**src/rtl/instr_axilite_regs_if.sv**
```systemverilog
// AXI4-Lite control-port bundle for the instrumentation register file.
// The master modport is the host side; the slave modport is the register file.
interface instr_axilite_regs_if #(
    parameter int ADDR_WIDTH = 8
) ();
    logic [ADDR_WIDTH-1:0] awaddr;
    logic                  awvalid;
    logic                  awready;
    logic [31:0]           wdata;
    logic [3:0]            wstrb;
    logic                  wvalid;
    logic                  wready;
    logic [1:0]            bresp;
    logic                  bvalid;
    logic                  bready;
    logic [ADDR_WIDTH-1:0] araddr;
    logic                  arvalid;
    logic                  arready;
    logic [31:0]           rdata;
    logic [1:0]            rresp;
    logic                  rvalid;
    logic                  rready;

    modport master (
        output awaddr, awvalid, wdata, wstrb, wvalid, bready, araddr, arvalid, rready,
        input  awready, wready, bresp, bvalid, arready, rdata, rresp, rvalid
    );

    modport slave (
        input  awaddr, awvalid, wdata, wstrb, wvalid, bready, araddr, arvalid, rready,
        output awready, wready, bresp, bvalid, arready, rdata, rresp, rvalid
    );
endinterface

```
**src/rtl/instr_axilite_regs.sv**
```systemverilog
// AXI4-Lite responder holding the traffic CFG register (seed, gen/sink enables)
// and exposing the instrumentation counters as read-only words.
module instr_axilite_regs #(
    parameter int ADDR_WIDTH = 8
) (
    input  logic                      ap_clk,
    input  logic                      ap_rst_n,
    instr_axilite_regs_if.slave       s_axi_ctrl,
    output logic                      cfg_gen_en,
    output logic                      cfg_sink_en,
    output logic [15:0]               cfg_seed,
    output logic                      cfg_start,
    input  logic [31:0]               stat_in_count,
    input  logic [31:0]               stat_out_count,
    input  logic [31:0]               stat_latency,
    input  logic [31:0]               stat_interval,
    input  logic [31:0]               stat_checksum
);
    localparam logic [ADDR_WIDTH-1:0] ADDR_CFG      = ADDR_WIDTH'(8'h10);
    localparam logic [ADDR_WIDTH-1:0] ADDR_STATUS_I = ADDR_WIDTH'(8'h18);
    localparam logic [ADDR_WIDTH-1:0] ADDR_STATUS_O = ADDR_WIDTH'(8'h20);
    localparam logic [ADDR_WIDTH-1:0] ADDR_LATENCY  = ADDR_WIDTH'(8'h28);
    localparam logic [ADDR_WIDTH-1:0] ADDR_INTERVAL = ADDR_WIDTH'(8'h38);
    localparam logic [ADDR_WIDTH-1:0] ADDR_CHECKSUM = ADDR_WIDTH'(8'h48);
    localparam logic [31:0]           CFG_WMASK     = 32'hFFFF_0003;
    localparam logic [1:0]            RESP_OKAY     = 2'b00;
    localparam logic [1:0]            RESP_SLVERR   = 2'b10;

    logic                  aw_held_q, aw_held_d;
    logic [ADDR_WIDTH-1:0] awaddr_q,  awaddr_d;
    logic                  w_held_q,  w_held_d;
    logic [31:0]           wdata_q,   wdata_d;
    logic [3:0]            wstrb_q,   wstrb_d;
    logic                  bvalid_q,  bvalid_d;
    logic [1:0]            bresp_q,   bresp_d;
    logic [31:0]           cfg_q,     cfg_d;
    logic                  cfg_start_q, cfg_start_d;
    logic                  rvalid_q,  rvalid_d;
    logic [31:0]           rdata_q,   rdata_d;
    logic [1:0]            rresp_q,   rresp_d;

    logic                  aw_hs, w_hs, ar_hs, b_hs, r_hs, commit;
    logic [ADDR_WIDTH-1:0] wr_addr;
    logic [31:0]           wr_data;
    logic [3:0]            wr_strb;
    logic [31:0]           byte_mask;
    logic [31:0]           cfg_new;
    logic                  wr_is_cfg;
    logic [31:0]           rd_data;
    logic                  rd_err;

    function automatic logic [ADDR_WIDTH-1:0] word_addr(input logic [ADDR_WIDTH-1:0] a);
        return a & ~ADDR_WIDTH'(3);
    endfunction

    // Readies are gated by reset so nothing is accepted while ap_rst_n is low.
    assign s_axi_ctrl.awready = ap_rst_n && !aw_held_q && !bvalid_q;
    assign s_axi_ctrl.wready  = ap_rst_n && !w_held_q  && !bvalid_q;
    assign s_axi_ctrl.arready = ap_rst_n && !rvalid_q;
    assign s_axi_ctrl.bvalid  = bvalid_q;
    assign s_axi_ctrl.bresp   = bresp_q;
    assign s_axi_ctrl.rvalid  = rvalid_q;
    assign s_axi_ctrl.rdata   = rdata_q;
    assign s_axi_ctrl.rresp   = rresp_q;

    assign aw_hs = s_axi_ctrl.awvalid && s_axi_ctrl.awready;
    assign w_hs  = s_axi_ctrl.wvalid  && s_axi_ctrl.wready;
    assign ar_hs = s_axi_ctrl.arvalid && s_axi_ctrl.arready;
    assign b_hs  = bvalid_q && s_axi_ctrl.bready;
    assign r_hs  = rvalid_q && s_axi_ctrl.rready;

    // A live handshake stands in for its holding register, so same-edge AW+W commits at once.
    assign wr_addr = aw_held_q ? awaddr_q : s_axi_ctrl.awaddr;
    assign wr_data = w_held_q  ? wdata_q  : s_axi_ctrl.wdata;
    assign wr_strb = w_held_q  ? wstrb_q  : s_axi_ctrl.wstrb;
    assign commit  = (aw_held_q || aw_hs) && (w_held_q || w_hs) && !bvalid_q;
    assign wr_is_cfg = (word_addr(wr_addr) == ADDR_CFG);

    for (genvar gi = 0; gi < 4; gi++) begin : g_byte_mask
        assign byte_mask[gi*8 +: 8] = {8{wr_strb[gi]}};
    end

    assign cfg_new = ((cfg_q & ~byte_mask) | (wr_data & byte_mask)) & CFG_WMASK;

    always_comb begin
        rd_data = '0;
        rd_err  = 1'b0;
        case (word_addr(s_axi_ctrl.araddr))
            ADDR_CFG:      rd_data = cfg_q;
            ADDR_STATUS_I: rd_data = stat_in_count;
            ADDR_STATUS_O: rd_data = stat_out_count;
            ADDR_LATENCY:  rd_data = stat_latency;
            ADDR_INTERVAL: rd_data = stat_interval;
            ADDR_CHECKSUM: rd_data = stat_checksum;
            default:       rd_err  = 1'b1;
        endcase
    end

    always_comb begin
        aw_held_d   = aw_held_q;
        awaddr_d    = awaddr_q;
        w_held_d    = w_held_q;
        wdata_d     = wdata_q;
        wstrb_d     = wstrb_q;
        bvalid_d    = bvalid_q;
        bresp_d     = bresp_q;
        cfg_d       = cfg_q;
        cfg_start_d = 1'b0;
        rvalid_d    = rvalid_q;
        rdata_d     = rdata_q;
        rresp_d     = rresp_q;

        if (aw_hs) begin
            aw_held_d = 1'b1;
            awaddr_d  = s_axi_ctrl.awaddr;
        end
        if (w_hs) begin
            w_held_d = 1'b1;
            wdata_d  = s_axi_ctrl.wdata;
            wstrb_d  = s_axi_ctrl.wstrb;
        end

        if (commit) begin
            bvalid_d = 1'b1;
            if (wr_is_cfg) begin
                cfg_d       = cfg_new;
                bresp_d     = RESP_OKAY;
                cfg_start_d = !cfg_q[0] && cfg_new[0];
            end else begin
                bresp_d     = RESP_SLVERR;
            end
        end else if (b_hs) begin
            bvalid_d  = 1'b0;
            aw_held_d = 1'b0;
            w_held_d  = 1'b0;
        end

        // Counters are captured at the AR edge; rdata then stays frozen until rready.
        if (ar_hs) begin
            rvalid_d = 1'b1;
            rdata_d  = rd_data;
            rresp_d  = rd_err ? RESP_SLVERR : RESP_OKAY;
        end else if (r_hs) begin
            rvalid_d = 1'b0;
        end
    end

    always_ff @(posedge ap_clk) begin
        if (!ap_rst_n) begin
            aw_held_q   <= 1'b0;
            awaddr_q    <= '0;
            w_held_q    <= 1'b0;
            wdata_q     <= '0;
            wstrb_q     <= '0;
            bvalid_q    <= 1'b0;
            bresp_q     <= RESP_OKAY;
            cfg_q       <= '0;
            cfg_start_q <= 1'b0;
            rvalid_q    <= 1'b0;
            rdata_q     <= '0;
            rresp_q     <= RESP_OKAY;
        end else begin
            aw_held_q   <= aw_held_d;
            awaddr_q    <= awaddr_d;
            w_held_q    <= w_held_d;
            wdata_q     <= wdata_d;
            wstrb_q     <= wstrb_d;
            bvalid_q    <= bvalid_d;
            bresp_q     <= bresp_d;
            cfg_q       <= cfg_d;
            cfg_start_q <= cfg_start_d;
            rvalid_q    <= rvalid_d;
            rdata_q     <= rdata_d;
            rresp_q     <= rresp_d;
        end
    end

    assign cfg_gen_en  = cfg_q[0];
    assign cfg_sink_en = cfg_q[1];
    assign cfg_seed    = cfg_q[31:16];
    assign cfg_start   = cfg_start_q;
endmodule

```
**src/flat_wrapper.sv**
```systemverilog
// flat-port wrapper written by rule: the top's interface ports become plain ports
module instr_axilite_regs_flat 
#(
    parameter int ADDR_WIDTH = 8
)
  (ap_clk, ap_rst_n, cfg_gen_en, cfg_sink_en, cfg_seed, cfg_start, stat_in_count, stat_out_count, stat_latency, stat_interval, stat_checksum, s_axi_ctrl_awaddr, s_axi_ctrl_awvalid, s_axi_ctrl_wdata, s_axi_ctrl_wstrb, s_axi_ctrl_wvalid, s_axi_ctrl_bready, s_axi_ctrl_araddr, s_axi_ctrl_arvalid, s_axi_ctrl_rready, s_axi_ctrl_awready, s_axi_ctrl_wready, s_axi_ctrl_bresp, s_axi_ctrl_bvalid, s_axi_ctrl_arready, s_axi_ctrl_rdata, s_axi_ctrl_rresp, s_axi_ctrl_rvalid);
  instr_axilite_regs_if #(.ADDR_WIDTH(ADDR_WIDTH)) s_axi_ctrl_i ();
  input  logic ap_clk;
  input  logic ap_rst_n;
  output logic cfg_gen_en;
  output logic cfg_sink_en;
  output logic [15:0] cfg_seed;
  output logic cfg_start;
  input  logic [31:0] stat_in_count;
  input  logic [31:0] stat_out_count;
  input  logic [31:0] stat_latency;
  input  logic [31:0] stat_interval;
  input  logic [31:0] stat_checksum;
  input wire logic [$bits(s_axi_ctrl_i.awaddr)-1:0] s_axi_ctrl_awaddr;
  input wire logic [$bits(s_axi_ctrl_i.awvalid)-1:0] s_axi_ctrl_awvalid;
  input wire logic [$bits(s_axi_ctrl_i.wdata)-1:0] s_axi_ctrl_wdata;
  input wire logic [$bits(s_axi_ctrl_i.wstrb)-1:0] s_axi_ctrl_wstrb;
  input wire logic [$bits(s_axi_ctrl_i.wvalid)-1:0] s_axi_ctrl_wvalid;
  input wire logic [$bits(s_axi_ctrl_i.bready)-1:0] s_axi_ctrl_bready;
  input wire logic [$bits(s_axi_ctrl_i.araddr)-1:0] s_axi_ctrl_araddr;
  input wire logic [$bits(s_axi_ctrl_i.arvalid)-1:0] s_axi_ctrl_arvalid;
  input wire logic [$bits(s_axi_ctrl_i.rready)-1:0] s_axi_ctrl_rready;
  output wire logic [$bits(s_axi_ctrl_i.awready)-1:0] s_axi_ctrl_awready;
  output wire logic [$bits(s_axi_ctrl_i.wready)-1:0] s_axi_ctrl_wready;
  output wire logic [$bits(s_axi_ctrl_i.bresp)-1:0] s_axi_ctrl_bresp;
  output wire logic [$bits(s_axi_ctrl_i.bvalid)-1:0] s_axi_ctrl_bvalid;
  output wire logic [$bits(s_axi_ctrl_i.arready)-1:0] s_axi_ctrl_arready;
  output wire logic [$bits(s_axi_ctrl_i.rdata)-1:0] s_axi_ctrl_rdata;
  output wire logic [$bits(s_axi_ctrl_i.rresp)-1:0] s_axi_ctrl_rresp;
  output wire logic [$bits(s_axi_ctrl_i.rvalid)-1:0] s_axi_ctrl_rvalid;
  assign s_axi_ctrl_i.awaddr = s_axi_ctrl_awaddr;
  assign s_axi_ctrl_i.awvalid = s_axi_ctrl_awvalid;
  assign s_axi_ctrl_i.wdata = s_axi_ctrl_wdata;
  assign s_axi_ctrl_i.wstrb = s_axi_ctrl_wstrb;
  assign s_axi_ctrl_i.wvalid = s_axi_ctrl_wvalid;
  assign s_axi_ctrl_i.bready = s_axi_ctrl_bready;
  assign s_axi_ctrl_i.araddr = s_axi_ctrl_araddr;
  assign s_axi_ctrl_i.arvalid = s_axi_ctrl_arvalid;
  assign s_axi_ctrl_i.rready = s_axi_ctrl_rready;
  assign s_axi_ctrl_awready = s_axi_ctrl_i.awready;
  assign s_axi_ctrl_wready = s_axi_ctrl_i.wready;
  assign s_axi_ctrl_bresp = s_axi_ctrl_i.bresp;
  assign s_axi_ctrl_bvalid = s_axi_ctrl_i.bvalid;
  assign s_axi_ctrl_arready = s_axi_ctrl_i.arready;
  assign s_axi_ctrl_rdata = s_axi_ctrl_i.rdata;
  assign s_axi_ctrl_rresp = s_axi_ctrl_i.rresp;
  assign s_axi_ctrl_rvalid = s_axi_ctrl_i.rvalid;
  instr_axilite_regs #(.ADDR_WIDTH(ADDR_WIDTH)) u_core (.ap_clk(ap_clk), .ap_rst_n(ap_rst_n), .s_axi_ctrl(s_axi_ctrl_i), .cfg_gen_en(cfg_gen_en), .cfg_sink_en(cfg_sink_en), .cfg_seed(cfg_seed), .cfg_start(cfg_start), .stat_in_count(stat_in_count), .stat_out_count(stat_out_count), .stat_latency(stat_latency), .stat_interval(stat_interval), .stat_checksum(stat_checksum));
endmodule
```
**config.mk**
```make
export PLATFORM = ihp-sg13g2
export DESIGN_NAME = instr_axilite_regs_flat
export DESIGN_NICKNAME = d
export VERILOG_FILES = /design/src/rtl/instr_axilite_regs_if.sv /design/src/rtl/instr_axilite_regs.sv /design/src/flat_wrapper.sv
export SDC_FILE = /design/constraint.sdc
export NUM_CORES = 1
export LEC_CHECK = 0
export BUFFER_PORTS_ARGS = -buffer_cell sg13g2_buf_4
export CORE_MARGIN = 24
export CORE_UTILIZATION = 46
export CTS_BUF_LIST = sg13g2_buf_2 sg13g2_buf_4 sg13g2_buf_8
export CTS_CLUSTER_DIAMETER = 150
export DETAILED_ROUTE_END_ITERATION = 10
export GPL_ROUTABILITY_DRIVEN = 0
export PLACE_DENSITY = 0.91
export SKIP_CTS_REPAIR_TIMING = 1
export SLEW_MARGIN = 20
export SYNTH_ARGS = -nofsm -noshare
export SYNTH_HDL_FRONTEND = slang
export SYNTH_SLANG_ARGS = --single-unit
```
**constraint.sdc**
```tcl
create_clock -name ap_clk -period 1 [get_ports ap_clk]
set_input_delay 0.05 -clock ap_clk [delete_from_list [all_inputs] [get_ports ap_clk]]
set_output_delay 0.05 -clock ap_clk [all_outputs]
set_load 0.02 [all_outputs]
```
* After elaboration in Yosys (flattened, before gate mapping) *
Index checks and enable logic that the tools add are counted.

cells by class
  bitwise gates (word level) = 4
  mux-type cells = 16
  reductions and logical operators = 25
  eq/ne operators = 7

operator list
  kind                                                 count
  case mux 32 bit (6 select lines)                     1
  bitwise AND 32 bit                                   2
  two-way mux 32 bit                                   1
  inverter 32 bit                                      1
  OR 32 bit                                            1
  equality test 6 x 3 -> 1 bit, second input constant  3
  equality test 6 x 4 -> 1 bit, second input constant  3
  logical AND 1 bit                                    13
  two-way mux 1 bit                                    10
  two-way mux 8 bit                                    1
  equality test 6 x 5 -> 1 bit, second input constant  1
  OR reduction 6 bit                                   1
  zero test 1 bit                                      5
  two-way mux 2 bit                                    2
  two-way mux 4 bit                                    1
  nonzero test 2 bit                                   2
  AND reduction 3 bit                                  1
  logical OR 1 bit                                     2
  AND reduction 2 bit                                  1

word-level totals
  bits in registers = 103
  output and inout bits = 60
  bits of input ports = 219

* Depth between registers and ports, before layout *
Gate-level depths: netlist of run 1.

  word-level depth = 8
  depth in mapped cells = 8

* Worst setup path after synthesis of run 1 *
No wires, ideal clock.

  path kind = register to register
  from = register u_core.w_held_q
  to = register u_core.cfg_q[18]
  arrival = 837 ps
  setup time = 122 ps
  clock period less this slack = 959 ps
  cell stages (with the launch flop) = 7
  setup slack = 41 ps
  path buffers = 2
  cell sequence = dfrbpq_1 > buf_2 > mux2_1 > and4_1 > o21ai_1 > buf_4 > mux2_1

between the ends
  longest elaborated chain between the ends = 8
  elaborated cells on any way between the ends = 14
  those cells by class = mux (2); bitwise (4); reduce/logical (8)

ends and longest elaborated chain
  what                             line                       RTL
  start: declaration               instr_axilite_regs.sv:31   logic w_held_q, w_held_d;
  start signal: assignment         instr_axilite_regs.sv:165  w_held_q <= w_held_d;
  zero test 1 bit                  instr_axilite_regs.sv:58   assign s_axi_ctrl.wready = ap_rst_n && !w_held_q && !bvalid_q;
  logical AND 1 bit (2 in series)  instr_axilite_regs.sv:58
  logical AND 1 bit                instr_axilite_regs.sv:67   assign w_hs = s_axi_ctrl.wvalid && s_axi_ctrl.wready;
  logical OR 1 bit                 instr_axilite_regs.sv:76   assign commit = (aw_held_q || aw_hs) && (w_held_q || w_hs) && !bvalid_q;
  logical AND 1 bit (2 in series)  instr_axilite_regs.sv:76
  AND reduction 2 bit (no line)    n/a
  end signal: assignment           instr_axilite_regs.sv:170  cfg_q <= cfg_d;
  end: declaration                 instr_axilite_regs.sv:36   logic [31:0] cfg_q, cfg_d;

Several ways; a longest one is shown, not always the timed one.
A chain may end at the register's enable or synchronous reset.

* Final worst setup path of run 1 *
  from = register u_core.rvalid_q, in the netlist u_core.s_axi_ctrl.rvalid
  to = register u_core.rdata_q[19], in the netlist u_core.s_axi_ctrl.rdata[19]

between the ends
  longest elaborated chain between the ends = 3

ends and longest elaborated chain
  what                      line                       RTL
  start: declaration        instr_axilite_regs.sv:38   logic rvalid_q, rvalid_d;
  start signal: assignment  instr_axilite_regs.sv:172  rvalid_q <= rvalid_d;
  zero test 1 bit           instr_axilite_regs.sv:59   assign s_axi_ctrl.arready = ap_rst_n && !rvalid_q;
  logical AND 1 bit         instr_axilite_regs.sv:59
  logical AND 1 bit         instr_axilite_regs.sv:68   assign ar_hs = s_axi_ctrl.arvalid && s_axi_ctrl.arready;
  end signal: assignment    instr_axilite_regs.sv:173  rdata_q <= rdata_d;
  end: declaration          instr_axilite_regs.sv:39   logic [31:0] rdata_q, rdata_d;

Every way passes these cells.

==> results of run 1 <==
area by class of cell:
| cell class | count | area share (%) |
|---|---|---|
| clock inverters | 12 | 0.390 |
| inverters | 87 | 2.83 |
| repair buffers | 417 | 34.7 |
| tie cells | 86 | 3.73 |
| flip-flops and latches | 84 | 24.6 |
| clock buffers | 17 | 2.40 |
| multi-input cells | 485 | 31.4 |
final timing paths:
| kind | start | end | slack (ps) |
|---|---|---|---|
| worst min register to register | u_core.wdata_q[21] | u_core.wdata_q[21] | 300 |
| worst min-delay path | s_axi_ctrl_wstrb[0] | u_core.wstrb_q[0] | 7 |
| worst max register to register | u_core.s_axi_ctrl.rvalid | u_core.s_axi_ctrl.rdata[19] | -60 |
| worst max-delay path | u_core.s_axi_ctrl.rvalid | u_core.s_axi_ctrl.rdata[19] | -60 |
flip-flops by register name, indices dropped and copies added (netlist names):
name,flops
u_core.aw_held_q,1
u_core.wstrb_q,3
u_core.s_axi_ctrl.rvalid,1
u_core.s_axi_ctrl.rresp,1
u_core.cfg_start,1
u_core.s_axi_ctrl.rdata,32
u_core.s_axi_ctrl.bresp,1
u_core.w_held_q,1
u_core.s_axi_ctrl.bvalid,1
u_core.wdata_q,18
u_core.awaddr_q,6
u_core.cfg_q,18
critical path: stages, from the launching register on:
cell and delay, ps:
dfrbpq_1 180, nand3b_1 180, buf_8 130, buf_8 90
buf_16 80, a221oi_1 150, a22oi_1 110
stage by stage:
| stage | hold slack [ps] | setup TNS [ps] | power, mW | instances |
|---|---|---|---|---|
| 2_1_floorplan | 153 | 0 | 5.50 | 817 |
| 3_3_place_gp | 223 | 0 | 6.27 | 1128 |
| 3_5_place_dp | 228 | -2470 | 6.31 | 1129 |
| 4_1_cts | -27.1 | -2830 | 8.54 | 1158 |
| 5_1_grt | 1.40 | -2130 | 8.98 | 1188 |
| 6_report | 6.54 | -234 | 8.69 | 1188 |
cells in the final DEF (no fill, tap or decap), types with 32 or more instances in the layout:
master | netlist | final
a21oi_1 | 49 | 49
a22oi_1 | 49 | 49
and2_1 | 32 | 32
buf_1 | 18 | 71
buf_4 | 19 | 269
buf_8 | 6 | 44
dfrbpq_1 | 84 | 81
inv_1 | 87 | 99
mux2_1 | 42 | 42
nand2_1 | 66 | 66
nand2b_1 | 50 | 50
nor4_1 | 56 | 47
o21ai_1 | 45 | 45
tiehi | 1 | 84
cells in the mapped netlist (2+ instances only):
cell	instances
a22oi_1	49
buf_2	32
nand2b_1	50
dfrbpq_1	84
buf_1	18
inv_1	87
nor3_1	7
nor2_1	22
nor3_2	4
buf_8	6
buf_4	19
o21ai_1	45
a21oi_1	49
and3_1	2
or2_1	5
nand3b_1	22
mux2_1	42
and2_1	32
and4_1	3
nor4_1	56
a221oi_1	22
nand2b_2	2
nand2_1	66
a21o_1	3
routing by layer:
layer | track usage, % | wire, um
Metal2 | 26.9 | 18500
Metal3 | 16.5 | 14700
Metal4 | 0.258 | 1510
Metal5 | 0 | 10
power by group through the flow:
stage                     clock network (mW)  logic (mW)  registers (mW)
after floorplan                            0       0.640            4.86
after global placement                     0        1.45            4.82
after detailed placement                   0        1.48            4.83
after CTS                               2.27        1.49            4.79
after global routing                    2.41        1.77            4.80
final                                   2.23        1.66            4.79
cells by family after synthesis:
family          synth area share [%]
mux                             7.23
flops                           39.0
simple gates                    24.6
compound gates                  16.5
buf+inv                         12.4
other cells                    0.138
==> impl_metrics.json, run 1 <==
{
  "syn_inst": 733,
  "pin_count": 279,
  "clock_skew_ps": 5.45,
  "seqPwrFrac_pct": 55.1,
  "rsz0062_at_grt": "yes",
  "grt_first_pass_wirelength_mm": 47.2,
  "cts_root_buffer": "buf_8",
  "switching_share_pct": 19.9,
  "utilization_pct": 75.1,
  "cts_buffer_depth": 2,
  "cts_tree": "done",
  "pwr_density_cell_mw_per_mm2": 519,
  "yosys_warnings": 1,
  "synth_area_sq_mm": 0.0105,
  "cts-htree-levels": 4,
  "drc": 0,
  "crit_type": "flip-flop to flip-flop",
  "grt_use_total_pct": 10.6,
  "drv_fanout": 1,
  "hold_class": "input port to flip-flop",
  "p_switching_mw": 1.73,
  "synth_ff_type": "dfrbpq_1",
  "synth_top_area_share_pct": 39.0,
  "p_leak_nw": 500,
  "fmax_mhz": 947,
  "grt_max_degree": 17,
  "dp_slack_ps": -149,
  "crit_path_end_kind": "flip-flop",
  "multi_input_area_sq_mm": 0.00525,
  "required_ps": 1100,
  "vias": 6715,
  "cts_sinks": 84,
  "failed_checks": "max-fanout violations, negative setup slack",
  "clk_pin_slew_worst_paths_ps": 30,
  "tightest_slew_ps": 252,
  "die-area_sq_mm": 0.0398,
  "fin_area_sq_mm": 0.0167,
  "min_period_ps": 1060,
  "core_sq_mm": 0.0223,
  "via_per_inst": 5.65,
  "nets": 1397,
  "slew_viol_final": 0,
  "relSlewSlack_pct": 90.0,
  "max_cap_violations": 0,
  "clkPwrFrac_pct": 25.7,
  "wirelength_mm": 34.7,
  "placed_area_sq_mm": 0.0155,
  "p_comb_share_pct": 19.1,
  "synth_cell_types": 30,
  "syn_to_final_growth_pct": 58.7,
  "ys_seq_elements": 84,
  "antenna_cells": 0,
  "globalRouteOverflowTotal": 0,
  "r2r_cells": 6,
  "syn_area_per_cell_sq_um": 14.4,
  "p_int_mw": 6.96,
  "synth_area_leader_cell": "dfrbpq_1",
  "firstDrtPassIters": 4,
  "clkLatencyLatePin_ps": 230,
  "drive_above_1_share_pct": 31.1,
  "port_buffers": 257,
  "timing.final.ws_setup_ps": -55.6,
  "fillerInstances": 974,
  "start_kind": "flip-flop",
  "drtIter0Drc": 556,
  "taps": 0,
  "first_global_vias": 6340,
  "numCtsBuffers": 17,
  "cp.arrival_ps": 1150,
  "rows": 39,
  "synth_area_leaders": "dfrbpq_1 (39%), mux2_1 (7.2%), nor4_1 (5.8%)",
  "start_util_pct": 47.3,
  "status": "complete, but fails checks",
  "grt_antenna_before_repair": 0,
  "vdd_drop_max_uv": 23600,
  "wl_per_cell_um": 29.2,
  "holdPathStages": 3,
  "crit_path_max_fanout": 8,
  "setup_viol": 9,
  "finalHoldViolCount": 0,
  "timing.final.crit_share_pct": 106,
  "hpwlAfterDp_mm": 28.4,
  "seq_area_sq_mm": 0.00412,
  "die_h_um": 199,
  "antenna_left": 0,
  "die_w_um": 199,
  "seq_area_frac_synth_pct": 39.0
}
No activity file was read; power rests on OpenSTA's default activity.
==> run 2, diff against run 1 <==
--- a/config.mk
+++ b/config.mk
@@ -14,6 +14,7 @@
 export GPL_ROUTABILITY_DRIVEN = 0
 export PLACE_DENSITY = 0.91
 export SKIP_CTS_REPAIR_TIMING = 1
+export SKIP_LAST_GASP = 1
 export SLEW_MARGIN = 20
 export SYNTH_ARGS = -nofsm -noshare
 export SYNTH_HDL_FRONTEND = slang
==> run 2 against run 1 <==
Effect of this change:
- the run still ends with max-fanout violations, negative setup slack unresolved
- non-clock buffer count unchanged
- utilization is 0.15 points lower
- design area fell by 0.19%
- wire length is essentially flat
- clock skew grew 0.55 ps
- cell count stayed put
- power is 0.12% lower
- fmax is 1.5% higher
- critical path depth grew 2
- via count down 0.40%
==> impl_metrics.json, run 2 (synthesis gave the netlist of run 1 again) <==
{
  "required_ps": 1090,
  "first_global_vias": 6340,
  "die_w_um": 199,
  "grt_max_degree": 17,
  "clock_skew_ps": 6.00,
  "firstDrtPassIters": 5,
  "port_buffers": 257,
  "crit_path_max_fanout": 8,
  "drtIter0Drc": 516,
  "grt_use_total_pct": 10.6,
  "min_period_ps": 1040,
  "rsz0062_at_grt": "yes",
  "pwr_density_cell_mw_per_mm2": 520,
  "finalHoldViolCount": 0,
  "ff2ff_setup_slack_ps": -40,
  "antenna_cells": 0,
  "die-area_sq_mm": 0.0398,
  "cts_tree": "done",
  "placed_area_sq_mm": 0.0155,
  "r2r_cells": 8,
  "reg2reg_to": "u_core.s_axi_ctrl.rdata[14]",
  "timing.final.crit_share_pct": 104,
  "pin_count": 279,
  "layout_common_cells": "buf_4 (269), inv_1 (99), tiehi (84)",
  "cts-htree-levels": 4,
  "hpwlAfterDp_mm": 28.4,
  "grt_first_pass_wirelength_mm": 47.2,
  "p_leak_nw": 500,
  "fin_area_sq_mm": 0.0167,
  "vias": 6688,
  "vdd_drop_max_uv": 23300,
  "start_kind": "flip-flop",
  "utilization_pct": 74.9,
  "clkPwrFrac_pct": 25.7,
  "drv_fanout": 1,
  "largest_register_ff_count": 32,
  "timing.final.ws_setup_ps": -40.4,
  "endpoint": "u_core.s_axi_ctrl.rdata[14]",
  "start_util_pct": 47.3,
  "via_per_inst": 5.63,
  "cts_sinks": 84,
  "rows": 39,
  "fmax_mhz": 961,
  "r2r-start": "u_core.s_axi_ctrl.rvalid",
  "antenna_left": 0,
  "total_power_mw": 8.68,
  "max_cap_violations": 0,
  "clkLatencyLatePin_ps": 230,
  "crit_type": "flip-flop to flip-flop",
  "p_int_mw": 6.96,
  "hold_class": "input port to flip-flop",
  "clk_pin_slew_worst_paths_ps": 30,
  "crit_path_end_kind": "flip-flop",
  "tightest_slew_ps": 223,
  "cts_buffer_depth": 2,
  "stdcell_count": 1188,
  "status": "complete, but fails checks",
  "relSlewSlack_pct": 91.1,
  "placed_cells": 1129,
  "setup_viol": 12,
  "cp.arrival_ps": 1130,
  "core_sq_mm": 0.0223,
  "grt_antenna_before_repair": 0,
  "p_switching_mw": 1.72,
  "multi_input_area_sq_mm": 0.00522,
  "seq_area_sq_mm": 0.00412,
  "drc": 0,
  "slew_viol_final": 0,
  "numCtsBuffers": 17,
  "crit_start": "u_core.s_axi_ctrl.rvalid",
  "final_common_cell": "buf_4",
  "fillerInstances": 981,
  "p_comb_share_pct": 19.1,
  "failed_checks": "max-fanout violations, negative setup slack",
  "tns_ps": -258,
  "nets": 1397,
  "drive_above_1_share_pct": 30.9,
  "wirelength_mm": 34.7,
  "taps": 0,
  "wl_per_cell_um": 29.2,
  "die_h_um": 199,
  "hold_slack_ps": 8.09,
  "switching_share_pct": 19.8,
  "globalRouteOverflowTotal": 0,
  "dp_slack_ps": -149,
  "syn_to_final_growth_pct": 58.4,
  "seqPwrFrac_pct": 55.2,
  "cts_root_buffer": "buf_8"
}
-- run 2: final cells by class --
| cell class | count | share of cell area (%) |
|---|---|---|
| clock buffers | 17 | 2.40 |
| repair buffers | 417 | 34.7 |
| inverters | 87 | 2.84 |
| tie cells | 86 | 3.74 |
| clock inverters | 12 | 0.391 |
| flip-flops and latches | 84 | 24.7 |
| multi-input cells | 485 | 31.2 |
-- run 2: routing by layer --
layer   routed length (um)  GRT usage, %  up-vias
Metal1                   -             -     3422
Metal2               18500          26.9     3012
Metal3               14700          16.5      254
Metal4                1470         0.258        0
Metal5                   0             0        -
-- run 2: worst max-delay path, stage by stage, from the launching register on --
cell and delay [ps]:
dfrbpq_1 180, nand3b_1 180, buf_8 130, buf_8 90, buf_16 80, buf_8 80
nor2_2 40, a22oi_1 70, o21ai_1 50
-- run 2: power groups by stage --
stage                     combinational (mW)  clock (mW)  sequential, mW
after CTS                               1.49        2.27            4.79
after global placement                  1.45           0            4.82
final                                   1.66        2.23            4.79
after global routing                    1.77        2.41            4.80
after detailed placement                1.48           0            4.83
after floorplan                        0.640           0            4.86
-- run 2: how the worst min path moves through the flow --
stage	start	to	slack, ps	cells past startpoint
finish	s_axi_ctrl_wstrb[0]	u_core.wstrb_q[0]	8	3
global route	s_axi_ctrl_wdata[1]	u_core.wdata_q[1]	1	3
CTS	s_axi_ctrl_awaddr[6]	u_core.awaddr_q[6]	-30	3
detailed placement	s_axi_ctrl_awaddr[6]	u_core.awaddr_q[6]	230	3
global placement	s_axi_ctrl_awaddr[2]	u_core.awaddr_q[2]	220	3
floorplan	s_axi_ctrl_awaddr[2]	u_core.awaddr_q[2]	150	2
==> run 3, diff against run 2 <==
--- a/config.mk
+++ b/config.mk
@@ -7,12 +7,12 @@
 export LEC_CHECK = 0
 export BUFFER_PORTS_ARGS = -buffer_cell sg13g2_buf_4
 export CORE_MARGIN = 24
-export CORE_UTILIZATION = 46
+export CORE_UTILIZATION = 55
 export CTS_BUF_LIST = sg13g2_buf_2 sg13g2_buf_4 sg13g2_buf_8
 export CTS_CLUSTER_DIAMETER = 150
 export DETAILED_ROUTE_END_ITERATION = 10
 export GPL_ROUTABILITY_DRIVEN = 0
-export PLACE_DENSITY = 0.91
+export PLACE_DENSITY = 0.95
 export SKIP_CTS_REPAIR_TIMING = 1
 export SKIP_LAST_GASP = 1
 export SLEW_MARGIN = 20
==> constraint.sdc (replaced) <==
create_clock -name ap_clk -period 1.3 [get_ports ap_clk]
set_input_delay 0.065 -clock ap_clk [delete_from_list [all_inputs] [get_ports ap_clk]]
set_output_delay 0.065 -clock ap_clk [all_outputs]
set_load 0.02 [all_outputs]
==> run 3 against run 2 <==
Effect of this change:
- the flow finishes with violations (max-fanout violations)
- via count up 8.8%
- fmax down 19%
- setup slack better by 59 ps
- power down 23%
- clock power down 22%
- design area down 2.4%
- non-clock buffer count up 2
- critical path type unchanged
- highest routed layer is now Metal5
==> impl_metrics.json, run 3 (synthesis gave the netlist of run 1 again) <==
{
  "slew_viol_final": 0,
  "timing.final.ws_setup_ps": 18.9,
  "pwr_density_cell_mw_per_mm2": 408,
  "fillerInstances": 534,
  "antenna_cells": 0,
  "first_global_vias": 6493,
  "max_stage_delay_ps": 280,
  "cts_sinks": 84,
  "via_per_inst": 6.12,
  "taps": 0,
  "syn_to_final_growth_pct": 54.6,
  "max_cap_violations": 0,
  "wl_metal3_mm": 14.7,
  "setup_viol": 0,
  "timing.final.crit_share_pct": 98.5,
  "core_sq_mm": 0.0183,
  "min_period_ps": 1280,
  "globalRouteOverflowTotal": 0,
  "dp_slack_ps": 76.6,
  "cts-htree-levels": 4,
  "hold_slack_ps": 0.710,
  "hpwlAfterDp_mm": 27.3,
  "die_w_um": 186,
  "grt_antenna_before_repair": 0,
  "tns_ps": 0,
  "multi_input_area_sq_mm": 0.00510,
  "crit_path_max_fanout": 8,
  "nets": 1399,
  "top_layer_used": "Metal5",
  "die-area_sq_mm": 0.0348,
  "largest_register_ff_count": 32,
  "clock_skew_ps": 5.96,
  "finalHoldViolCount": 0,
  "clk_pin_slew_worst_paths_ps": 40,
  "wl_metal4_mm": 3.39,
  "firstDrtPassIters": 5,
  "die_h_um": 186,
  "start_kind": "flip-flop",
  "required_ps": 1520,
  "vdd_drop_max_uv": 9180,
  "grt_use_total_pct": 12.3,
  "drtIter0Drc": 794,
  "layout_common_cells": "buf_4 (260), inv_1 (99), buf_1 (86)",
  "slowest_stage": "dfrbpq_1",
  "pin_count": 279,
  "relSlewSlack_pct": 86.8,
  "p_leak_nw": 297,
  "critPathTopFamily": "buffers and inverters",
  "crit_type": "flip-flop to flip-flop",
  "numCtsBuffers": 17,
  "vias": 7277,
  "hold_class": "input port to flip-flop",
  "cp.arrival_ps": 1500,
  "failed_checks": "max-fanout violations",
  "antenna_left": 0,
  "cts_buffer_depth": 2,
  "drive_above_1_share_pct": 25.0,
  "final_common_cell": "buf_4",
  "path_buf_inv": 3,
  "cts_tree": "done",
  "rows": 35,
  "grt_first_pass_wirelength_mm": 47.5,
  "start_util_pct": 57.7,
  "wl_per_cell_um": 31.5,
  "tightest_slew_ps": 331,
  "drt-metal2-wl_mm": 19.4,
  "cp_cell_sequence": "buf_2 -> buf_1 -> buf_1 -> nand2_1 -> a21oi_1 -> mux2_1",
  "port_buffers": 257,
  "fmax_mhz": 781,
  "drv_fanout": 1,
  "crit_path_frequent_cell": "buf_1",
  "seq_area_sq_mm": 0.00412,
  "cts_root_buffer": "buf_4",
  "clkLatencyLatePin_ps": 340,
  "status": "complete, but fails checks",
  "drc": 0,
  "crit_path_end_kind": "flip-flop",
  "grt_max_degree": 17,
  "wirelength_mm": 37.5
}
## run 3: worst paths after layout
check	depth (start not counted)	slack (ps)	start	endpoint
setup / recovery	6	20	u_core.w_held_q	u_core.cfg_q[30]
hold / removal	3	0.7	stat_out_count[19]	u_core.s_axi_ctrl.rdata[19]
setup reg to reg	6	20	u_core.w_held_q	u_core.cfg_q[30]
hold reg to reg	2	310	u_core.s_axi_ctrl.rdata[20]	u_core.s_axi_ctrl.rdata[20]
## run 3: where the power goes
part           switching [mW]  internal [mW]  total, mW
combinational           0.559          0.690       1.25
sequential             0.0494           3.63       3.68
clock                   0.770          0.957       1.73
## run 3: stage by stage
step / power (mW) / utilization (%) / cells / instance area [sq um]
finish: 6.66 / 89.2 / 1190 / 16300
global route: 6.88 / 89.2 / 1190 / 16300
CTS: 6.46 / 83.6 / 1128 / 15300
detailed placement: 4.77 / 81.1 / 1099 / 14800
global placement: 4.74 / 81.1 / 1099 / 14800
floorplan: 4.23 / - / 817 / 11200
## run 3: per-layer routing
metal | up-vias | track usage (%)
Metal4 | 6 | 0.378
Metal5 | - | 0
Metal3 | 498 | 18.4
Metal2 | 3357 | 32.3
Metal1 | 3416 | -
## run 3: layout make-up
cell class,count,area share [%]
Multi-Input combinational cell,485,31.3
Sequential cell,84,25.2
Inverter,87,2.90
Timing Repair Buffer,419,33.9
Tie cell,86,3.83
Clock inverter,12,0.401
Clock buffer,17,2.40
## run 3: tightest hold or removal path: stages
cell	delay [ps]
buf_4	60
a221oi_1	70
a22oi_1	70
